**src/rtl/status_msg_scheduler.sv**
```systemverilog
// Status/event message scheduler: latches event rises, arbitrates by fixed
// priority, shows each message for HOLD_CYCLES, then a blank GAP_CYCLES gap.
module status_msg_scheduler #(
  parameter int unsigned HOLD_CYCLES = 50_000_000,
  parameter int unsigned GAP_CYCLES  = 5_000_000,
  parameter int unsigned BEEP_CYCLES = 12_500_000,
  parameter int unsigned CNT_W       = 26
) (
  input  logic       clk_50MHz,
  input  logic       reset,
  input  logic       reset_button,
  input  logic       on,
  input  logic       off,
  input  logic       err,
  input  logic       open,
  input  logic       buzz,
  output logic [2:0] msg_code,
  output logic       msg_valid,
  output logic [4:0] grant,
  output logic       buzzer_en,
  output logic       busy
);

  typedef enum logic [1:0] {IDLE, SHOW, GAP} state_t;

  localparam logic [2:0] CODE_ERR  = 3'd3;
  localparam logic [2:0] CODE_BUZZ = 3'd5;

  state_t           r_state, w_state_nx;
  logic [4:0]       r_prev, r_pend, w_pend_nx, w_ev, w_rise, w_sel, w_grant_nx;
  logic [CNT_W-1:0] r_cnt, w_cnt_nx, r_bcnt, w_bcnt_nx;
  logic [2:0]       r_code, w_code_nx, w_sel_code;
  logic             r_valid, w_valid_nx, r_buzz, w_buzz_nx, r_arm, w_load;
  logic [4:0]       r_grant;

  assign w_ev = {buzz, open, err, off, on};

  // r_arm masks the first post-reset cycle so levels held through reset
  // are sampled into r_prev instead of being seen as rises.
  assign w_rise = r_arm ? (w_ev & ~r_prev) : '0;

  always_comb begin
    w_sel      = '0;
    w_sel_code = '0;
    if (r_pend[2]) begin
      w_sel = 5'b00100; w_sel_code = 3'd3;
    end else if (r_pend[3]) begin
      w_sel = 5'b01000; w_sel_code = 3'd4;
    end else if (r_pend[4]) begin
      w_sel = 5'b10000; w_sel_code = 3'd5;
    end else if (r_pend[0]) begin
      w_sel = 5'b00001; w_sel_code = 3'd1;
    end else if (r_pend[1]) begin
      w_sel = 5'b00010; w_sel_code = 3'd2;
    end
  end

  always_comb begin
    w_state_nx = r_state;
    w_cnt_nx   = r_cnt;
    w_bcnt_nx  = r_bcnt;
    w_pend_nx  = r_pend | w_rise;
    w_code_nx  = r_code;
    w_valid_nx = r_valid;
    w_grant_nx = '0;
    w_buzz_nx  = r_buzz;
    w_load     = 1'b0;

    case (r_state)
      IDLE: w_load = (r_pend != '0);
      SHOW: begin
        if (r_pend[2] && (r_code != CODE_ERR)) begin
          w_load = 1'b1;
        end else if (r_cnt == CNT_W'(HOLD_CYCLES - 1)) begin
          w_state_nx = GAP;
          w_cnt_nx   = '0;
          w_code_nx  = '0;
          w_valid_nx = 1'b0;
          w_buzz_nx  = 1'b0;
        end else begin
          w_cnt_nx = r_cnt + 1'b1;
          if (r_code == CODE_ERR) begin
            if (r_bcnt == CNT_W'(BEEP_CYCLES - 1)) begin
              w_bcnt_nx = '0;
              w_buzz_nx = ~r_buzz;
            end else begin
              w_bcnt_nx = r_bcnt + 1'b1;
            end
          end
        end
      end
      GAP: begin
        if (r_cnt == CNT_W'(GAP_CYCLES - 1)) begin
          w_state_nx = IDLE;
          w_cnt_nx   = '0;
        end else begin
          w_cnt_nx = r_cnt + 1'b1;
        end
      end
      default: w_state_nx = IDLE;
    endcase

    // A rise of the granted event in the same cycle re-arms it.
    if (w_load) begin
      w_state_nx = SHOW;
      w_pend_nx  = (r_pend & ~w_sel) | w_rise;
      w_code_nx  = w_sel_code;
      w_valid_nx = 1'b1;
      w_grant_nx = w_sel;
      w_cnt_nx   = '0;
      w_bcnt_nx  = '0;
      w_buzz_nx  = (w_sel_code == CODE_ERR) || (w_sel_code == CODE_BUZZ);
    end

    if (reset_button) begin
      w_state_nx = IDLE;
      w_pend_nx  = '0;
      w_code_nx  = '0;
      w_valid_nx = 1'b0;
      w_grant_nx = '0;
      w_buzz_nx  = 1'b0;
      w_cnt_nx   = '0;
      w_bcnt_nx  = '0;
    end
  end

  always_ff @(posedge clk_50MHz) begin
    if (reset) begin
      r_state <= IDLE;
      r_prev  <= '0;
      r_pend  <= '0;
      r_cnt   <= '0;
      r_bcnt  <= '0;
      r_code  <= '0;
      r_valid <= 1'b0;
      r_grant <= '0;
      r_buzz  <= 1'b0;
      r_arm   <= 1'b0;
    end else begin
      r_state <= w_state_nx;
      r_prev  <= w_ev;
      r_pend  <= w_pend_nx;
      r_cnt   <= w_cnt_nx;
      r_bcnt  <= w_bcnt_nx;
      r_code  <= w_code_nx;
      r_valid <= w_valid_nx;
      r_grant <= w_grant_nx;
      r_buzz  <= w_buzz_nx;
      r_arm   <= 1'b1;
    end
  end

  assign msg_code  = r_code;
  assign msg_valid = r_valid;
  assign grant     = r_grant;
  assign buzzer_en = r_buzz;
  assign busy      = (r_state != IDLE);

endmodule

```
**config.mk**
```make
export PLATFORM = ihp-sg13g2
export DESIGN_NAME = status_msg_scheduler
export DESIGN_NICKNAME = d
export VERILOG_FILES = /design/src/rtl/status_msg_scheduler.sv
export SDC_FILE = /design/constraint.sdc
export NUM_CORES = 1
export LEC_CHECK = 0
export BUFFER_PORTS_ARGS = -buffer_cell sg13g2_buf_2
export CORE_MARGIN = 24
export CORE_UTILIZATION = 46
export DETAILED_ROUTE_END_ITERATION = 7
export SYNTH_ARGS = -nofsm -noshare
export SYNTH_HDL_FRONTEND = slang
export SYNTH_SLANG_ARGS = --single-unit
```
**constraint.sdc**
```tcl
create_clock -name clk_50MHz -period 2.55 [get_ports clk_50MHz]
set_input_delay 0.1275 -clock clk_50MHz [delete_from_list [all_inputs] [get_ports clk_50MHz]]
set_output_delay 0.1275 -clock clk_50MHz [all_outputs]
set_load 0.02 [all_outputs]
```
# Yosys cells after proc, flatten, opt, wreduce, memory -nomap -nowiden
# Index checks and enable logic that the tools add are counted.
# W data, S select, Z words.
dict set report totals {
  regBits 75
}
dict set report classes {
  n_addsub 2
  n_eq_ne 17
  n_mux 39
  bitwise 11
  n_reduce_logical 19
}
# op count
set op_table {}
lappend op_table {{$mux W26} 4}
lappend op_table {{$add A26 B1 Y26 const B} 2}
lappend op_table {{$pmux W26 S2} 1}
lappend op_table {{$eq A26 B23 Y1 const B} 1}
lappend op_table {{$eq A26 B24 Y1 const B} 1}
lappend op_table {{$eq A26 B26 Y1 const B} 1}
lappend op_table {{$mux W5} 5}
lappend op_table {{$mux W3} 7}
lappend op_table {{$reduce_and A4 Y1} 4}
lappend op_table {{$mux W2} 7}
lappend op_table {{$mux W1} 13}
lappend op_table {{$and A5 B5 Y5} 2}
lappend op_table {{$ne A2 B2 Y1 const B} 5}
lappend op_table {{$not A5 Y5} 2}
lappend op_table {{$or A5 B5 Y5} 2}
lappend op_table {{$ne A3 B3 Y1 const B} 3}
lappend op_table {{$reduce_bool A2 Y1} 4}
lappend op_table {{$eq A3 B2 Y1 const B} 2}
lappend op_table {{$pmux W2 S3} 1}
lappend op_table {{$reduce_bool A3 Y1} 2}
lappend op_table {{$reduce_or A3 Y1} 2}
lappend op_table {{$not A1 Y1} 5}
lappend op_table {{$reduce_bool A5 Y1} 1}
lappend op_table {{$eq A3 B3 Y1 const B} 1}
lappend op_table {{other kinds (10)} 10}

# Depth between registers and ports, before layout
# Gate-level depths: netlist of the first run.
dict set report logic_depth {
  word_depth 9
  mapped_depth 9
  mapped_depth_nobuf 6
}

# Worst setup path after synthesis of the first run
# Ideal clock, no wire load.
dict set report synth_timing {
  path_type {register to register}
  start {register r_code[0], in the netlist msg_code[0]}
  end {register r_bcnt[22]}
  t_arrival_ns 1.218
  required_time_ns 2.428
  slack_ns 1.210
  stages_incl_launch_ff 10
  synth_period_minus_slack_ns 1.340
  cell_sequence {dfrbpq_1 -> nand3b_1 -> buf_2 -> nor3_2 -> and2_1 -> buf_2 -> buf_2 -> nand4_1 -> xor2_1 -> nor2_1}
}
dict set report synth_via {
  elab_chain_len 5
}
# element line
set synth_rtl {}
lappend synth_rtl {{start: declaration} 32} ;# logic [2:0] r_code, w_code_nx, w_sel_code;
lappend synth_rtl {{start signal: assignment} 145} ;# r_code <= w_code_nx;
lappend synth_rtl {{$ne A3 B2 Y1} 72} ;# if (r_pend[2] && (r_code != CODE_ERR)) begin
lappend synth_rtl {{$logic_and A1 B1 Y1} 72}
lappend synth_rtl {{$mux W1} 72}
lappend synth_rtl {{$pmux W1 S2} 69} ;# case (r_state)
lappend synth_rtl {{$reduce_or A3 Y1 (no line)} --}
lappend synth_rtl {{end signal: assignment} 144} ;# r_bcnt <= w_bcnt_nx;
lappend synth_rtl {{end: declaration} 31} ;# logic [CNT_W-1:0] r_cnt, w_cnt_nx, r_bcnt, w_bcnt_nx;
# Several ways; a longest one is shown, not always the timed one.
# A chain may end at the register's enable or synchronous reset.

# Final worst setup path of the first run
dict set report layout_timing {
  start {register r_cnt[22]}
  end {register r_bcnt[3]}
}
dict set report layout_via {
  elab_chain_len 3
}
# element line
set layout_rtl {}
lappend layout_rtl {{start: declaration} 31}
lappend layout_rtl {{start signal: assignment} 143} ;# r_cnt <= w_cnt_nx;
lappend layout_rtl {{$eq A26 B26 Y1} 74} ;# end else if (r_cnt == CNT_W'(HOLD_CYCLES - 1)) begin
lappend layout_rtl {{$not A1 Y1 (no line)} --}
lappend layout_rtl {{$reduce_and A4 Y1 (no line)} --}
# Every way passes these cells.

==> results of run 1 <==
## metal layers
layer	track usage, %	wire, µm	vias to the layer above
Metal4	0	177	0
Metal2	12.9	6200	1371
Metal5	0	0	-
Metal3	9.01	5190	45
Metal1	-	-	1717
## worst max path at each step
stage,cells after the start,from,end
global placement,7,r_cnt[22],r_bcnt[21]
finish,7,r_cnt[22],r_bcnt[3]
detailed placement,7,r_pend[2],r_cnt[12]
global route,7,r_pend[2],r_cnt[23]
floorplan,9,msg_code[0],r_bcnt[22]
CTS,7,r_pend[2],r_cnt[12]
## power breakdown
part	switching, mW	internal [mW]	total [mW]
logic	0.0696	0.0384	0.108
registers	0.00559	1.60	1.61
clock network	0.316	0.478	0.795
total	0.391	2.12	2.51
## critical path: cells and delay by family (launching register included)
| family | cells | cell delay, ns |
|---|---|---|
| flops | 1 | 0.22 |
| buf+inv | 1 | 0.25 |
| simple gates | 5 | 0.95 |
| xor+xnor | 1 | 0.11 |
## cell type report
cell class	count	area (µm²)	share of cell area (%)
multi-input cells	317	3250	38.4
flip-flops and latches	75	3670	43.4
repair buffers	47	483	5.70
inverters	17	92.5	1.09
clock buffers	17	392	4.63
tie cells	75	544	6.43
clock inverters	5	27.2	0.321
## sequential cells by signal (all words and copies together) (netlist names), 2 cells and up
name,cells
r_bcnt,26
r_cnt,26
grant,5
r_pend,5
r_prev,5
msg_code,3
r_state,2
## through the flow
stage                     worst slack (ns)  hold slack (ns)  instance area, µm²  util (%)  std cells
after global placement               0.940            0.287                7850      51.8        519
after detailed placement             0.922            0.292                7850      51.8        519
after floorplan                       1.21            0.209                7810         -        510
final                                0.884            0.322                8470      55.9        553
after global routing                 0.704            0.317                8470      55.9        553
after CTS                            0.910            0.302                8470      55.9        553
## cell families after synthesis
kind of cell / after synthesis / synth area share, %
and+or+nand+nor: 230 / 30.0
DFF: 75 / 50.6
AOI/OAI and AO/OA: 44 / 6.16
xor gates and xnor gates: 43 / 8.59
buffers and inverters: 43 / 4.59
other: 1 / 0.0999
## cells in the final DEF (no fill, tap or decap), types with 4 or more instances in the layout
| master | netlist | layout |
|---|---|---|
| a21o_1 | 6 | 6 |
| a21oi_1 | 16 | 16 |
| a22oi_1 | 6 | 6 |
| and2_1 | 10 | 10 |
| and3_1 | 8 | 8 |
| and4_1 | 6 | 6 |
| buf_1 | 11 | 17 |
| buf_2 | 12 | 18 |
| buf_8 | 1 | 16 |
| dfrbpq_1 | 75 | 75 |
| dlygate4sd3_1 | 0 | 12 |
| inv_1 | 17 | 22 |
| nand2_1 | 25 | 25 |
| nand2b_1 | 4 | 4 |
| nand3_1 | 24 | 24 |
| nand3b_1 | 9 | 9 |
| nand4_1 | 24 | 24 |
| nor2_1 | 67 | 67 |
| nor2b_1 | 10 | 10 |
| nor3_1 | 13 | 13 |
| nor4_1 | 12 | 12 |
| nor4_2 | 4 | 4 |
| o21ai_1 | 13 | 13 |
| tiehi | 1 | 75 |
| xnor2_1 | 17 | 17 |
| xor2_1 | 26 | 26 |
==> impl_metrics.py, run 1 <==
metrics = {
    "status": {
        "status": "finished with violations",
        "violations": "max-fanout violations",
    },
    "route": {
        "detail_route.wl_per_cell_um": 20.9,
        "drt-initial-drc-count": 140,
        "vias": 3133,
        "vias_per_cell": 5.67,
        "dr.pass1.iters": 4,
        "remaining_drc_errors": 0,
        "antenna_left": 0,
        "wl_um": 11600,
    },
    "worst_setup_path": {
        "crit_top_cell": "nor4_1",
        "crit_path_start_kind": "flip-flop",
        "end_kind": "flip-flop",
        "crit_chain": "nor2b_1, nand4_1, nor4_1, buf_1, nor4_1, xnor2_1, nor2_1",
        "cpPeakStageDelay_ns": 0.42,
        "rr_worst_depth": 7,
        "rrSetupSlack_ns": 0.88,
        "rr_endpoint": "r_bcnt[3]",
        "slowest_stage": "nor4_1",
        "worst-path-max-fanout": 8,
        "cp.required_ns": 2.76,
        "worstPathArrival_ns": 1.87,
        "crit_type": "flip-flop to flip-flop",
        "timing.rr.start": "r_cnt[22]",
    },
    "clocking": {
        "insertion_delay_ns": 0.33,
        "cts_tree": "done",
        "cts.sinks": 75,
        "cts_buffers": 17,
        "cts-htree-levels": 4,
        "hold_buffers": 12,
        "cts.clk_slew.worst_paths_ns": 0.03,
        "cts_max_path_buffers": 2,
        "cts_resized": 0,
        "post-cts-setup-buffers": 0,
        "root_buffer": "buf_4",
    },
    "floorplanning": {
        "die-area_um2": 30200,
        "fp.dieH_um": 174,
        "core_um2": 15200,
        "ios": 19,
        "n_tap_cell": 0,
        "start_util_pct": 48.0,
        "fp.dieW_um": 174,
        "rows": 32,
    },
    "grt": {
        "grt_pass1_vias": 3391,
        "grt_max_degree": 17,
        "grt_pass1_wl_um": 19600,
        "grt_usage_pct": 5.39,
        "antenna_found_initial": 0,
        "grt_overflow": 0,
    },
    "timing": {
        "period_minus_slack_ns": 1.67,
        "max_slew.worst_pin.slew_ns": 0.428,
        "slew_headroom_pct": 82.9,
        "slew_violations": 0,
        "setup_viol": 0,
        "fin_crit_sh_pct": 65.3,
        "drv_fanout": 1,
        "hold_viol": 0,
        "fmax_mhz": 600,
        "tns_ns": 0,
        "finClkSkew_ns": 0.00441,
        "rsz0062_at_grt": "no",
    },
    "synth": {
        "yosysMostFrequentCell": "dfrbpq_1",
        "netlist_instances": 436,
        "yosysUniqueCellTypes": 34,
        "ys_seq_area_share_pct": 50.6,
        "netlist_top_cells_count": "dfrbpq_1 (75), nor2_1 (67), xor2_1 (26)",
        "synth_top_area_cell": "dfrbpq_1",
        "yosys-top-cells-area": "dfrbpq_1 (51%), nor2_1 (6.7%), xor2_1 (5.2%)",
        "syn_avg_cell_area_um2": 16.7,
        "synth_top_area_share_pct": 50.6,
        "synth_ff_type": "dfrbpq_1",
        "ys_seq_elements": 75,
        "syn_area_um2": 7270,
        "yosysWarnings": 1,
    },
    "final_layout": {
        "antenna_cells": 0,
        "fill_cells": 845,
        "drive_above_1_share_pct": 8.14,
        "nets": 558,
        "syn_to_final_growth_pct": 16.5,
    },
    "min_path": {
        "hold_path_class": "flip-flop to flip-flop",
        "hold_end": "buzzer_en",
        "hp-start": "buzzer_en",
        "min_path_cells": 2,
    },
    "place": {
        "io_buffers": 18,
        "dpl.hpwl_um": 8690,
        "place.gp.congestion": 0.495,
    },
    "power": {
        "p_leak_nw": 453,
        "p_total_mw": 2.51,
        "worst_ir_drop_vdd_v": 0.00511,
        "power.density_nw_per_um2": 297,
    },
    "job": {
        "cap_violations": 0,
    },
}
Note: power is estimated with default switching activity, not from simulation.
==> inputs of run 2 (changes only) <==
--- a/config.mk
+++ b/config.mk
@@ -5,10 +5,12 @@
 export SDC_FILE = /design/constraint.sdc
 export NUM_CORES = 1
 export LEC_CHECK = 0
+export ABC_AREA = 1
 export BUFFER_PORTS_ARGS = -buffer_cell sg13g2_buf_2
 export CORE_MARGIN = 24
 export CORE_UTILIZATION = 46
 export DETAILED_ROUTE_END_ITERATION = 7
+export PLACE_DENSITY = 0.67
 export SYNTH_ARGS = -nofsm -noshare
 export SYNTH_HDL_FRONTEND = slang
 export SYNTH_SLANG_ARGS = --single-unit
==> constraint.sdc (replaced) <==
create_clock -name clk_50MHz -period 1.4 [get_ports clk_50MHz]
set_input_delay 0.07 -clock clk_50MHz [delete_from_list [all_inputs] [get_ports clk_50MHz]]
set_output_delay 0.07 -clock clk_50MHz [all_outputs]
set_load 0.02 [all_outputs]
==> impl_metrics.py, run 2 <==
metrics = {
    "worst_setup_path": {
        "cp.required_ns": 1.62,
        "crit_family": "simple AND/OR/NAND/NOR gates",
        "crit_type": "flip-flop to flip-flop",
        "worstPathArrival_ns": 1.65,
        "crit_chain": "nand2_2, nor2_2, nand2b_2, nor2_2, nand3_1, nor2_2, nand4_1, buf_2, nor2_2, inv_2, nor3_2, and2_1, nor2_1, nor2_2",
        "worst-path-max-fanout": 4,
        "end_kind": "flip-flop",
        "slowest_stage": "dfrbpq_2",
        "rrSetupSlack_ns": -0.03,
        "crit_path_start_kind": "flip-flop",
        "cpPeakStageDelay_ns": 0.19,
        "rr_endpoint": "r_cnt[25]",
        "crit_top_cell": "nor2_2",
        "cp_num_buf_inv": 2,
        "timing.rr.start": "r_cnt[3]",
        "rr_worst_depth": 14,
    },
    "power": {
        "intPower_mw": 3.87,
        "p_leak_nw": 372,
        "pwr-share-comb_pct": 4.5,
        "p_total_mw": 4.60,
        "swShare_pct": 15.8,
        "worst_ir_drop_vdd_v": 0.0149,
        "p_clk_share_pct": 31.8,
        "p_sw_mw": 0.726,
        "sequentialPowerShare_pct": 63.7,
        "power.density_nw_per_um2": 505,
    },
    "synth": {
        "ys_seq_area_share_pct": 53.1,
        "yosysMostFrequentCell": "dfrbpq_1",
        "netlist_instances": 462,
        "yosysWarnings": 1,
        "synth_ff_type": "dfrbpq_1",
        "synth_top_area_share_pct": 53.1,
        "ys_seq_elements": 75,
        "syn_area_um2": 6930,
        "syn_avg_cell_area_um2": 15.0,
        "netlist_top_cells_count": "dfrbpq_1 (75), nor2_1 (68), inv_1 (62)",
        "synth_top_area_cell": "dfrbpq_1",
        "yosysUniqueCellTypes": 30,
        "yosys-top-cells-area": "dfrbpq_1 (53%), nor2_1 (7.1%), nor3_1 (6.5%)",
    },
    "final_layout": {
        "syn_to_final_growth_pct": 31.5,
        "nets": 686,
        "antenna_cells": 0,
        "drive_above_1_share_pct": 18.5,
        "post-route-cell-area_um2": 9110,
        "fill_cells": 738,
        "final_cell_mix": "buf_1 (86), tiehi (75), dfrbpq_1 (64)",
        "reg.largest.list": "r_bcnt: 26 flops, r_cnt: 26 flops",
        "layout_commonest_cell": "buf_1",
    },
    "clocking": {
        "cts.clk_slew.worst_paths_ns": 0.03,
        "root_buffer": "buf_4",
        "cts_max_path_buffers": 2,
        "cts_tree": "done",
        "cts-htree-levels": 4,
        "insertion_delay_ns": 0.34,
        "cts.sinks": 75,
        "cts_buffers": 17,
    },
    "timing": {
        "slew_violations": 0,
        "drv_fanout": 1,
        "slew_headroom_pct": 91.5,
        "rsz0062_at_grt": "yes",
        "fmax_mhz": 701,
        "setup_viol": 3,
        "fin_ws_ns": -0.0263,
        "hold_viol": 0,
        "finClkSkew_ns": 0.00950,
        "max_slew.worst_pin.slew_ns": 0.214,
        "period_minus_slack_ns": 1.43,
        "fin_crit_sh_pct": 102,
    },
    "route": {
        "wl_um": 12200,
        "drt-initial-drc-count": 229,
        "remaining_drc_errors": 0,
        "antenna_left": 0,
        "vias": 3512,
        "vias_per_cell": 5.16,
        "dr.pass1.iters": 4,
        "detail_route.wl_per_cell_um": 18.0,
    },
    "grt": {
        "grt_pass1_vias": 3460,
        "grt_overflow": 0,
        "grt_usage_pct": 5.84,
        "antenna_found_initial": 0,
        "grt_max_degree": 17,
        "grt_pass1_wl_um": 19600,
    },
    "floorplanning": {
        "die-area_um2": 29100,
        "ios": 19,
        "fp.dieH_um": 171,
        "n_tap_cell": 0,
        "fp.dieW_um": 171,
        "rows": 31,
        "start_util_pct": 48.3,
        "core_um2": 14300,
    },
    "min_path": {
        "hold_end": "r_arm",
        "hp-start": "reset",
        "min_path_cells": 3,
        "hold_path_class": "input pin to flip-flop",
    },
    "job": {
        "cap_violations": 0,
    },
    "status": {
        "status": "finished with violations",
        "violations": "max-fanout violations, negative setup slack",
    },
    "place": {
        "io_buffers": 18,
        "dpl.hpwl_um": 8840,
        "placed_area_um2": 8070,
        "place.gp.congestion": 0.479,
    },
}
[run 2: changes by cell type after synthesis, sizes merged, moves of 10 or more]
cell | previous run | this run
nand4 | 24 | 8
inv | 17 | 65
a21oi | 16 | 26
nor3 | 14 | 55
xor2 | 26 | 0
nand2 | 25 | 63
xnor2 | 17 | 3
buf | 26 | 5
[run 2: worst reg2reg max path, delay by kind of cell, from the launching register on]
| kind | cells | stage delay [ns] |
|---|---|---|
| simple gates | 12 | 0.97 |
| flops | 1 | 0.19 |
| buf+inv | 2 | 0.15 |
[run 2: kinds of logic after synthesis]
logic type      share of synthesized area (%)
compound gates                           6.00
flops                                    53.1
other cells                             0.105
xor+xnor                                0.629
simple gates                             34.3
buf+inv                                  5.92
[run 2: layout make-up]
cell class | instances | area (µm²) | share of cell area [%]
tie cells | 75 | 544 | 5.98
clock inverters | 5 | 27.2 | 0.299
flip-flops and latches | 75 | 3690 | 40.6
multi-input cells | 316 | 2970 | 32.6
repair buffers | 128 | 1100 | 12.1
inverters | 65 | 377 | 4.14
clock buffers | 17 | 392 | 4.30
[run 2: worst max path at each step]
stage / cells after the start / startpoint / slack [ns] / to
6_report: 14 / r_cnt[3] / -0.03 / r_cnt[25]
4_1_cts: 13 / r_cnt[12] / -0.004 / r_bcnt[19]
3_3_place_gp: 14 / r_cnt[23] / -0.002 / r_bcnt[25]
3_5_place_dp: 11 / r_cnt[3] / -0.04 / r_cnt[25]
2_1_floorplan: 13 / r_cnt[3] / -0.007 / r_cnt[25]
5_1_grt: 10 / r_bcnt[8] / -0.14 / r_bcnt[16]
[run 2: power groups by stage]
stage | clock (mW) | combinational (mW) | sequential [mW]
finish | 1.46 | 0.207 | 2.93
global route | 1.59 | 0.233 | 2.93
CTS | 1.50 | 0.170 | 2.93
detailed placement | 0 | 0.157 | 2.96
global placement | 0 | 0.154 | 2.96
floorplan | 0 | 0.101 | 2.96
[run 2: repair_timing]
action                                  4_1_cts  5_1_grt
endpoints found under the hold margin        12        0
hold buffers                                  7        0
resized for setup                            11       51
setup buffers                                 7       30
pin swaps                                     6       28
endpoints found under the setup margin       10       56
[run 2: per-stage QoR]
stage                     setup WS (ns)  setup TNS [ns]  std cells  hold WS (ns)  utilization (%)
after floorplan                -0.00717        -0.00717        536         0.121                -
after global placement         -0.00225        -0.00225        616         0.229             56.3
after detailed placement        -0.0382          -0.120        616         0.235             56.3
after CTS                      -0.00376        -0.00376        652         0.234             60.6
after global routing             -0.136           -1.75        681         0.239             63.5
final                           -0.0263         -0.0467        681         0.253             63.5
[run 2: per-layer routing]
metal	global-route usage (%)	wire [µm]	vias to the layer above
Metal5	0	29	-
Metal3	8.68	4770	88
Metal4	0.0622	510	2
Metal2	15.4	6940	1484
Metal1	-	-	1938
